$ cat src/rtl/branch_resolve_queue.sv
// In-order queue of branch predictions that pairs each one with its resolved outcome and drives predictor training.
// Optional statistics counters are enabled by defining BRQ_STATS_EN.
module branch_resolve_queue #(
    parameter int DEPTH = 4,
    parameter int PTR_W = 2,
    parameter int CNT_W = 16
) (
    input  logic             clk,
    input  logic             rst_n,
    input  logic             pred_valid_i,
    input  logic             pred_taken_i,
    output logic             pred_ready_o,
    input  logic             res_valid_i,
    input  logic             res_taken_i,
    output logic             upd_valid_o,
    output logic             upd_taken_o,
    output logic             mispredict_o,
    output logic [PTR_W:0]   occupancy_o,
    output logic             err_orphan_o,
    output logic [CNT_W-1:0] resolved_cnt_o,
    output logic [CNT_W-1:0] mispred_cnt_o
);

    logic [DEPTH-1:0] entry_q;
    logic [PTR_W-1:0] wr_ptr_q, wr_ptr_d;
    logic [PTR_W-1:0] rd_ptr_q, rd_ptr_d;
    logic [PTR_W:0]   occ_q, occ_d;
    logic             upd_valid_q, upd_taken_q, mispredict_q, err_orphan_q;
    logic             upd_taken_d, err_orphan_d;
    logic             full, push, pop, miss, orphan;

    assign full   = (occ_q == (PTR_W+1)'(DEPTH));
    assign push   = pred_valid_i & ~full;
    assign pop    = res_valid_i & (occ_q != '0);
    assign miss   = pop & (entry_q[rd_ptr_q] != res_taken_i);
    assign orphan = res_valid_i & (occ_q == '0);

    always_comb begin
        wr_ptr_d     = wr_ptr_q;
        rd_ptr_d     = rd_ptr_q;
        occ_d        = occ_q;
        upd_taken_d  = upd_taken_q;
        err_orphan_d = err_orphan_q | orphan;
        if (pop) begin
            upd_taken_d = res_taken_i;
        end
        if (miss) begin
            // a mispredict squashes every younger entry, including one arriving this cycle
            rd_ptr_d = wr_ptr_q;
            occ_d    = '0;
        end else begin
            wr_ptr_d = wr_ptr_q + PTR_W'(push);
            rd_ptr_d = rd_ptr_q + PTR_W'(pop);
            occ_d    = occ_q + (PTR_W+1)'(push) - (PTR_W+1)'(pop);
        end
    end

    always_ff @(posedge clk or negedge rst_n) begin
        if (!rst_n) begin
            wr_ptr_q     <= '0;
            rd_ptr_q     <= '0;
            occ_q        <= '0;
            upd_valid_q  <= 1'b0;
            upd_taken_q  <= 1'b0;
            mispredict_q <= 1'b0;
            err_orphan_q <= 1'b0;
        end else begin
            wr_ptr_q     <= wr_ptr_d;
            rd_ptr_q     <= rd_ptr_d;
            occ_q        <= occ_d;
            upd_valid_q  <= pop;
            upd_taken_q  <= upd_taken_d;
            mispredict_q <= miss;
            err_orphan_q <= err_orphan_d;
        end
    end

    // storage is intentionally not reset; occupancy decides what is valid
    always_ff @(posedge clk) begin
        if (push && !miss) begin
            entry_q[wr_ptr_q] <= pred_taken_i;
        end
    end

`ifdef BRQ_STATS_EN
    logic [CNT_W-1:0] resolved_cnt_q, mispred_cnt_q;

    always_ff @(posedge clk or negedge rst_n) begin
        if (!rst_n) begin
            resolved_cnt_q <= '0;
            mispred_cnt_q  <= '0;
        end else begin
            if (pop && (resolved_cnt_q != '1)) begin
                resolved_cnt_q <= resolved_cnt_q + 1'b1;
            end
            if (miss && (mispred_cnt_q != '1)) begin
                mispred_cnt_q <= mispred_cnt_q + 1'b1;
            end
        end
    end

    assign resolved_cnt_o = resolved_cnt_q;
    assign mispred_cnt_o  = mispred_cnt_q;
`else
    assign resolved_cnt_o = '0;
    assign mispred_cnt_o  = '0;
`endif

    assign pred_ready_o = ~full;
    assign upd_valid_o  = upd_valid_q;
    assign upd_taken_o  = upd_taken_q;
    assign mispredict_o = mispredict_q;
    assign occupancy_o  = occ_q;
    assign err_orphan_o = err_orphan_q;

endmodule
$ cat config.mk
export PLATFORM = asap7
export DESIGN_NAME = branch_resolve_queue
export DESIGN_NICKNAME = d
export VERILOG_FILES = /design/src/rtl/branch_resolve_queue.sv
export SDC_FILE = /design/constraint.sdc
export NUM_CORES = 1
export LEC_CHECK = 0
export CAP_MARGIN = 0
export CORE_MARGIN = 1.2
export CORE_UTILIZATION = 61
export CORNER = BC
export CTS_CLUSTER_SIZE = 8
export DETAILED_ROUTE_END_ITERATION = 7
export DONT_BUFFER_PORTS = 1
export GPL_ROUTABILITY_DRIVEN = 0
export MAX_ROUTING_LAYER = M5
export PLACE_DENSITY_LB_ADDON = 0.25
export SETUP_SLACK_MARGIN = 20.0
export SLEW_MARGIN = 40
export SYNTH_ARGS = -nofsm -noshare
export SYNTH_HDL_FRONTEND = slang
export SYNTH_SLANG_ARGS = --single-unit
$ cat constraint.sdc
# times in ps, capacitances in fF
create_clock -name clk -period 327 [get_ports clk]
set_clock_uncertainty 15 [all_clocks]
set_input_delay 0 -clock clk [delete_from_list [all_inputs] [get_ports clk]]
set_output_delay 0 -clock clk [all_outputs]
set_load 2 [all_outputs]
Yosys cells after proc, flatten, opt, wreduce, memory -nomap -nowiden
Cells that the tools add are included.
Word-level totals
  flip-flop bits (word level): 15
  bits in latches: 0
  memory bits (writable): 0
  bits in read-only memories: 0
  bits of input ports: 6
  output and inout bits: 40
  word-level logic and storage cells: 35
  memories: 0
Operators by class
  $add $sub $neg: 4
  multipliers: 0
  div/mod/pow operators: 0
  $lt $le $gt $ge: 3
  equal/unequal tests: 2
  shift operators: 0
  multiplexer cells: 7
  bitwise operators: 6
  reductions and logical operators: 5
Operators with widths (count)
  $lt 2x3->1 const B: 2
  $add 2x1->2: 2
  $and 1x1->1: 4
  $bwmux 4: 1
  $add 3x1->3: 1
  $eq 3x3->1 const B: 1
  $logic_not 3->1: 1
  $mux 3: 1
  $reduce_bool 3->1: 1
  $sub 3x1->3: 1
  $bmux 1 s2: 1
  $demux 1 s2: 1
  $ge 2x1->1 const B: 1
  $logic_and 1x1->1: 2
  $mux 1: 2
  $mux 2: 1
  $logic_not 1->1: 1
  $ne 1x1->1: 1
  $not 1->1: 1
  $or 1x1->1: 1

Logic depth before layout (Yosys ltp)
Gate-level depths: netlist of the first run.
  word-level depth: 6
  depth in mapped cells: 9
  mapped depth without buffers: 9

Least setup slack after synthesis of the first run
No wires, ideal clock.
  path kind: register to register
  from: register occ_q[2], in the netlist occupancy_o[2]
  to: register occ_q[2], in the netlist occupancy_o[2]
  setup time: 14.6 ps
  arrival time: 215.2 ps
  data required time: 297.4 ps
  slack: 82.2 ps
  stages on the path, launching flop included: 10
  buffers on the path: 0
  period minus slack after synthesis: 244.8 ps
  cells stage by stage: DFFASRHQNx1 > INVx2 > OR2x2 > NAND2x2 > XOR2x2 > OR2x2 > FAx1 > XNOR2x2 > XNOR2x2 > AND2x2
Between the ends
  longest elaborated chain between the ends: 6
  elaborated cells on any way between the ends: 9
  classes of those cells: add/sub: 2; eq/ne: 1; mux: 1; bitwise: 4; reduce/logical: 1
Ends and longest elaborated chain
  start, declared: line 27  | logic [PTR_W:0] occ_q, occ_d;
  start signal, assigned: line 62  | occ_q <= '0;
  start signal, assigned: line 70  | occ_q <= occ_d;
  $eq 3x3->1: line 32  | assign full = (occ_q == (PTR_W+1)'(DEPTH));
  $not 1->1: line 33  | assign push = pred_valid_i & ~full;
  $and 1x1->1: line 33
  $add 3x1->3: line 54  | occ_d = occ_q + (PTR_W+1)'(push) - (PTR_W+1)'(pop);
  $sub 3x1->3: line 54
  $mux 3 *: line 47  | if (miss) begin
  net occ_d[2]: line 27
Mark *: on every way through the listed nets, which the timed path passes. The rest lies on a longest branch.
A chain may end at the register's enable or synchronous reset.

Worst setup path in the final report of the first run
  from: register occ_q[0], in the netlist occupancy_o[0]
  to: register occ_q[2], in the netlist occupancy_o[2]
Between the ends
  longest elaborated chain between the ends: 6
  elaborated cells on any way between the ends: 9
  classes of those cells: add/sub: 2; eq/ne: 1; mux: 1; bitwise: 4; reduce/logical: 1
Ends and longest elaborated chain
  $eq 3x3->1: line 32
  $not 1->1
  net pred_ready_o: line 12  | output logic pred_ready_o,
  $and 1x1->1: line 33
  $add 3x1->3: line 54
  $sub 3x1->3: line 54
  $mux 3: line 47
  net occ_d[2]: line 27
The timed path passes the listed nets, and every way through them passes these cells.

==> flow_summary.yaml, run 1 <==
synth:
  ys_seq_area_share_pct: 35.57
  synth.distinct_cells: 28
  yosys_warnings: 1
  netlist_area_sq_um: 15.00
  ys_seq_elements: 15
  synth_cells: 122
  synth.avg_cell_area_sq_um: 0.1230
outcome:
  status: "finished, final reports clean"
worst_setup_path:
  path_cells: "NAND2x1, OR2x2, AND2x2, XOR2x2, OR2x2, FAx1, XNOR2x2, XNOR2x2, AND2x2"
  end_kind: "flip-flop"
  cp_slowest_cell: "DFFASRHQNx1"
  max_stage_delay_ps: 50
  r2r_setup_slack_ps: 71
  worstPathArrival_ps: 262
  reg2reg_to: "occupancy_o[2]"
  critPathLaunchType: "flip-flop"
  required_ps: 333
  worstPathMaxFanout: 5
  timing.rr.start: "occupancy_o[0]"
  rr_worst_depth: 9
  worstSetupPathType: "reg2reg"
cts:
  max-clock-path-buffers: 2
  clock-sinks: 15
  cts-root-buf: "BUFx2"
  clk_pin_slew_worst_paths_ps: 19
  ctsResizeCount: 0
  numCtsBuffers: 3
  clk_latency_ps: 31
  cts_tree: "done"
  cts.htree.levels: 1
power:
  pwr-share-clk_pct: 8.2
  power_leakage_nw: 8.987
  p_total_mw: 0.4629
  power.switching_mw: 0.1768
  seqPwrFrac_pct: 33.0
  ir_drop_v: 0.008991
  p_sw_share_pct: 38.18
  combPwrFrac_pct: 58.8
  cellPowerDensity_mw_per_mm2: 26460
  intPower_mw: 0.2861
timing:
  finalCritPeriodShare_pct: 78.39
  final_hold_viol_count: 0
  finalSetupTns_ps: 0
  tightest_slew_ps: 48.10
  setup_viol: 0
  fmax_ghz: 3.901
  slew_viol_final: 0
  relSlewSlack_pct: 84.97
  period_minus_slack_ps: 256.3
  rsz0062_at_grt: "no"
drt:
  dr.pass1.iters: 3
  wl_per_cell_um: 1.454
  drt-total-wl_um: 282
  via_count: 932
  drt_iter0_drc: 11
  drc: 0
  viasPerCell: 4.804
  ant_nets: 0
global_route:
  overflow: 0
  grt_max_degree: 15
  grt_pass1_wl_um: 446
  grtUsageTotal_pct: 8.815
  grt_pass1_vias: 981
floorplanning:
  top_level_ports: 46
  rows: 17
  die_w_um: 7.359
  core_area_sq_um: 22.56
  dieArea_sq_um: 54.15
  initial_core_util_pct: 66.52
  die_h_um: 7.359
layout:
  drive_gt1_share_pct: 37.50
  areaGrowthSynthToFinish_pct: 16.62
  nets: 168
  final_core_util_pct: 77.57
  instances_no_fill: 194
  n_antenna_cell: 0
placed_design:
  portBuffers: 0
  dp.cells: 164
  dp_hpwl_um: 208.9
hold_path:
  hold-path-cell-count: 4
  hp-class: "in2reg"
  hp-start: "pred_valid_i"
  min_to: "wr_ptr_q[0]"
run:
  maxCapViolations: 0
-- power by group through the flow --
stage	registers [mW]	clock network, mW	logic [mW]
2_1_floorplan	0.152	0	0.252
3_3_place_gp	0.154	0	0.249
3_5_place_dp	0.156	0	0.252
4_1_cts	0.153	0.0386	0.271
5_1_grt	0.156	0.0408	0.285
6_report	0.153	0.0380	0.272
-- synth_stat cells (all sizes together) --
master | n | area [sq um]
AND2 | 12 | 1.166
AND3 | 6 | 0.5249
AO21 | 5 | 0.4666
AO31 | 1 | 0.2333
AO32 | 1 | 0.1166
AOI21 | 3 | 0.3499
AOI211 | 1 | 0.1750
AOI22 | 1 | 0.1458
BUF | 33 | 2.479
DFFASRHQN | 11 | 4.170
DFFHQN | 4 | 1.166
FA | 1 | 0.2041
INV | 17 | 0.7582
NAND2 | 4 | 0.4082
NAND3 | 3 | 0.4811
OA21 | 1 | 0.1021
OAI21 | 2 | 0.2333
OR2 | 5 | 0.4374
OR3 | 2 | 0.1750
TIEHI | 1 | 0.04374
TIELO | 1 | 0.04374
XNOR2 | 6 | 0.9623
XOR2 | 1 | 0.1604
-- final cells by class --
cell class                 instances  area, sq um
inverter                          17       0.7582
multi-input combinational         55        6.342
tie                               43        1.881
clock buffer                       4       0.2916
sequential                        15        5.336
fill                             106        5.059
tap                               34       0.9914
timing repair buffer              26        1.895
-- worst max path at each step --
stage	from	to	slack, ps
after floorplan	occupancy_o[2]	occupancy_o[2]	82
after global placement	occupancy_o[0]	occupancy_o[2]	76
after detailed placement	occupancy_o[0]	occupancy_o[2]	73
after CTS	occupancy_o[0]	occupancy_o[2]	71
after global routing	occupancy_o[0]	occupancy_o[2]	61
final	occupancy_o[0]	occupancy_o[2]	71
-- metrics by stage --
stage	hold slack [ps]	setup WS (ps)	cell area [sq um]
6_report	2.714	70.66	17.50
5_1_grt	3.025	61.06	17.50
4_1_cts	2.240	71.03	17.50
3_5_place_dp	-31.64	73.39	15.31
3_3_place_gp	-31.66	76.47	15.31
2_1_floorplan	-31.90	82.20	16.80
-- layout by cell type, fill, tap and decap left out, types with 2 or more instances in the layout --
master,instances
AND2x4,2
TIEHIx1,11
XNOR2x2,6
AO21x2,2
AOI21x1,3
AND2x2,10
OAI21x1,2
AND3x1,6
DFFASRHQNx1,11
OR2x2,5
NAND2x1,3
DFFHQNx1,4
INVx1,16
AO21x1,3
OR3x1,2
BUFx2,30
TIELOx1,32
NAND3x1,3
-- kinds of logic (layout without fill, tap and decap cells) --
kind of cell / Yosys count / in the layout / share of synthesized area [%]
other: 2 / 43 / 0.5831
adder cells (fa/ha/maj): 1 / 1 / 1.361
AND/OR/NAND/NOR: 32 / 32 / 21.28
flip-flops: 15 / 15 / 35.57
XOR/XNOR: 7 / 7 / 7.483
buffers and inverters: 50 / 47 / 21.57
AO/OA/AOI/OAI: 15 / 15 / 12.15
-- sequential cells by signal, summed over array words and instances, names as in the netlist --
| signal | cells |
|---|---|
| entry_q | 4 |
| err_orphan_o | 1 |
| mispredict_o | 1 |
| occupancy_o | 3 |
| rd_ptr_q | 2 |
| upd_taken_o | 1 |
| upd_valid_o | 1 |
| wr_ptr_q | 2 |
-- metal layers --
metal	part of all wire [%]	vias to the layer above	wire length, um	global-route usage [%]
M5	7.1	0	20	2.890
M1	-	375	-	-
M3	49	72	138	14.49
M7	0	-	0	-
M4	12	24	34	2.494
M6	0	0	0	-
M2	32	461	90	12.97
-- worst max-delay path, delay by kind of cell, from the launching register on --
family        cells  cell delay, ps
xor+xnor          3              71
fa+ha+maj         1              17
simple gates      5              91
flops             1              50
-- repair_timing --
| action | in CTS | in global routing |
|---|---|---|
| hold endpoints to repair | 26 | 0 |
| setup buffers | 0 | 0 |
| hold buffers | 26 | 0 |
(Power assumes the default switching activity.)
==> inputs of run 2 (changes only) <==
- clock period: 327 -> 240 ps (I/O delays scaled with it)
==> flow_summary.yaml, run 2 (synthesis gave the netlist of run 1 again) <==
timing:
  tightest_slew_ps: 42.76
  rsz0062_at_grt: "yes"
  fin_ws_ps: 3.443
  finalSetupTns_ps: 0
  final_hold_viol_count: 0
  finalCritPeriodShare_pct: 98.57
  setup_viol: 0
  relSlewSlack_pct: 86.64
  slew_viol_final: 0
  holdWs_ps: 0.4232
  period_minus_slack_ps: 236.6
  fmax_ghz: 4.227
layout:
  fin_area_sq_um: 18.21
  final_cell_mix: "32 x TIELOx1, 27 x BUFx2, 16 x INVx1"
  max_flop_register: "entry_q"
  areaGrowthSynthToFinish_pct: 21.38
  mostFrequentLayoutCell: "TIELOx1"
  largest_reg_flops: 4
  nets: 175
  drive_gt1_share_pct: 40.12
  n_antenna_cell: 0
  instances_no_fill: 201
cts:
  numCtsBuffers: 3
  clk_pin_slew_worst_paths_ps: 19
  cts.htree.levels: 1
  clock-sinks: 15
  cts_tree: "done"
  max-clock-path-buffers: 2
  clk_latency_ps: 31
  cts-root-buf: "BUFx2"
floorplanning:
  die_h_um: 7.359
  initial_core_util_pct: 66.52
  core_area_sq_um: 22.56
  die_w_um: 7.359
  dieArea_sq_um: 54.15
  rows: 17
  top_level_ports: 46
power:
  ir_drop_v: 0.01167
  power_leakage_nw: 9.744
  cellPowerDensity_mw_per_mm2: 36430
hold_path:
  min_to: "mispredict_o"
  hp-start: "res_taken_i"
  hold-path-cell-count: 4
  hp-class: "in2reg"
worst_setup_path:
  rr_worst_depth: 9
  reg2reg_to: "occupancy_o[2]"
  timing.rr.start: "occupancy_o[1]"
  required_ps: 245
  worstPathArrival_ps: 242
  worstSetupPathType: "reg2reg"
  r2r_setup_slack_ps: 3
  worstPathMaxFanout: 3
  critPathLaunchType: "flip-flop"
  end_kind: "flip-flop"
placed_design:
  portBuffers: 0
  dpl-instance-area_sq_um: 15.83
  pre_cts_slack_ps: 1.452
  dp.cells: 170
  dp_hpwl_um: 205.3
global_route:
  grt_max_degree: 12
  grtUsageTotal_pct: 8.307
  grt_pass1_wl_um: 422
  overflow: 0
  grt_pass1_vias: 975
drt:
  dr.pass1.iters: 2
  drt_iter0_drc: 7
  wl_per_cell_um: 1.308
  drt-total-wl_um: 263
  via_count: 956
  drc: 0
  ant_nets: 0
  viasPerCell: 4.756
outcome:
  status: "finished, final reports clean"
run:
  maxCapViolations: 0
[run 2: worst max path at each step]
stage	start	to	slack, ps
finish	occupancy_o[1]	occupancy_o[2]	3
global route	occupancy_o[1]	occupancy_o[2]	-2
CTS	occupancy_o[0]	occupancy_o[2]	1
detailed placement	occupancy_o[2]	occupancy_o[2]	1
global placement	occupancy_o[1]	occupancy_o[2]	4
floorplan	occupancy_o[2]	occupancy_o[2]	-4
[run 2: per-layer routing]
metal | up-vias | GRT usage, % | wire (um) | share of wire (%)
M7 | - | - | 0 | 0
M6 | 0 | - | 0 | 0
M5 | 0 | 3.799 | 21 | 8.0
M4 | 26 | 2.896 | 30 | 11
M3 | 62 | 12.77 | 119 | 45
M2 | 479 | 11.84 | 91 | 35
M1 | 389 | - | - | -
[run 2: repair_timing]
| item | CTS | global route |
|---|---|---|
| setup buffers | 3 | 1 |
| gates resized for setup | 1 | 0 |
| hold buffers | 23 | 0 |
| pin swaps | 6 | 3 |
| hold endpoints to repair | 24 | 0 |
| endpoints found under the setup margin | 1 | 3 |
[run 2: area by class of cell]
| cell class | instances | area, sq um |
|---|---|---|
| Inverter | 17 | 0.7582 |
| Multi-Input combinational cell | 55 | 6.401 |
| Clock buffer | 4 | 0.2916 |
| Tie cell | 43 | 1.881 |
| Fill cell | 105 | 4.345 |
| Tap cell | 34 | 0.9914 |
| Sequential cell | 15 | 5.336 |
| Timing Repair Buffer | 33 | 2.552 |
[run 2: report_power, final]
part,switching (mW),internal (mW)
clock,0.0290,0.0222
combinational,0.175,0.232
sequential,0.0408,0.164
[run 2: metrics by stage]
step                      utilization [%]  power, mW
after floorplan                         -     0.5496
after global placement              70.20     0.5728
after detailed placement            70.20     0.5773
after CTS                           80.35     0.6586
after global routing                80.74     0.6890
final                               80.74     0.6633
[run 2: worst max-delay path, cell delays in order (launching register included)]
cell and delay [ps]:
DFFASRHQNx1 46, NAND2x1 15, OR2x2 18, AND2x4 15, XOR2x2 20, OR2x2 18
FAx1 17, XNOR2x2 29, XNOR2x2 20, AND2x2 14
==> inputs of run 3 (changes only) <==
- CORE_UTILIZATION: 61 -> 62
- CTS_BUF_LIST: default -> BUFx2_ASAP7_75t_R BUFx4_ASAP7_75t_R BUFx8_ASAP7_75t_R
==> flow_summary.yaml, run 3 (synthesis gave the netlist of run 1 again) <==
outcome:
  status: "finished, final reports clean"
global_route:
  grtUsageTotal_pct: 9.094
  grt_pass1_vias: 1042
  grt_pass1_wl_um: 457
  grt_max_degree: 12
  overflow: 0
timing:
  fmax_ghz: 4.193
  finalSetupTns_ps: 0
  period_minus_slack_ps: 238.5
  rsz0062_at_grt: "yes"
  tightest_slew_ps: 41.38
  fin_ws_ps: 1.531
  setup_viol: 0
  finalCritPeriodShare_pct: 99.36
  holdWs_ps: 3.244
  slew_viol_final: 0
  final_hold_viol_count: 0
  relSlewSlack_pct: 87.07
floorplanning:
  die_h_um: 7.319
  top_level_ports: 46
  die_w_um: 7.319
  initial_core_util_pct: 67.26
  core_area_sq_um: 22.31
  rows: 17
  dieArea_sq_um: 53.57
layout:
  max_flop_register: "entry_q"
  final_core_util_pct: 83.99
  instances_no_fill: 207
  fin_area_sq_um: 18.74
  drive_gt1_share_pct: 42.20
  n_antenna_cell: 0
  mostFrequentLayoutCell: "TIELOx1"
  final_cell_mix: "32 x TIELOx1, 29 x BUFx2, 16 x INVx1"
  areaGrowthSynthToFinish_pct: 24.88
  nets: 181
  largest_reg_flops: 4
drt:
  ant_nets: 0
  drt_iter0_drc: 17
  via_count: 1042
  drc: 0
  viasPerCell: 5.034
  dr.pass1.iters: 2
  drt-total-wl_um: 288
  wl_per_cell_um: 1.391
cts:
  max-clock-path-buffers: 2
  cts-root-buf: "BUFx2"
  numCtsBuffers: 3
  clock-sinks: 15
  clk_latency_ps: 33
  cts_tree: "done"
  clk_pin_slew_worst_paths_ps: 23
  cts.htree.levels: 1
hold_path:
  hp-class: "in2reg"
power:
  ir_drop_v: 0.01319
  cellPowerDensity_mw_per_mm2: 36800
  p_total_mw: 0.6895
  power_leakage_nw: 10.33
worst_setup_path:
  required_ps: 248
  worstSetupPathType: "reg2reg"
  worstPathMaxFanout: 3
  critPathLaunchType: "flip-flop"
  end_kind: "flip-flop"
  worstPathArrival_ps: 247
placed_design:
  portBuffers: 0
  dp.cells: 170
  dp_hpwl_um: 204.8
  pre_cts_slack_ps: 2.093
  dpl-instance-area_sq_um: 15.83
run:
  maxCapViolations: 0
run 3: path summary, 6_finish.rpt:
kind / startpoint / depth (start not counted) / end / slack, ps
worst min-delay path: pred_valid_i / 5 / occupancy_o[1] / 3
min in group asynchronous: rst_n / 6 / occupancy_o[2] / 7
worst max register to register: occupancy_o[1] / 9 / occupancy_o[2] / 2
max in group asynchronous: rst_n / 6 / rd_ptr_q[1] / 189
worst max-delay path: occupancy_o[1] / 9 / occupancy_o[2] / 2
worst min register to register: entry_q[1] / 1 / entry_q[1] / 21
run 3: layout make-up:
cell class / instances / area [sq um]
well taps: 34 / 0.9914
multi-input cells: 55 / 6.401
repair buffers: 39 / 3.091
clock buffers: 3 / 0.2187
fillers: 105 / 3.572
clock inverters: 1 / 0.05832
tie cells: 43 / 1.881
inverters: 17 / 0.7582
flip-flops and latches: 15 / 5.336
run 3: critical path, cell delays in order, from the launching register on:
cell	delay (ps)
DFFASRHQNx1	47
NAND2x1	15
OR2x2	18
AND2x4	15
XOR2x2	20
OR2x2	18
FAx1	17
XNOR2x2	29
XNOR2x2	20
AND2x2	14
run 3: timing repair:
item	in CTS	in global routing
resized for setup	1	2
endpoints found under the setup margin	3	3
hold buffers	26	0
pin swaps	5	4
hold endpoints to repair	26	0
setup buffers	5	2
run 3: power breakdown:
part / switching (mW) / internal (mW)
registers: 0.0413 / 0.164
logic: 0.184 / 0.250
clock network: 0.0318 / 0.0183
run 3: per-layer routing:
layer	vias to the layer above	track usage (%)	wire length (um)
M7	-	-	0
M6	0	-	0
M5	0	3.500	21
M4	25	3.409	32
M3	72	14.59	136
M2	544	12.59	97
M1	401	-	-
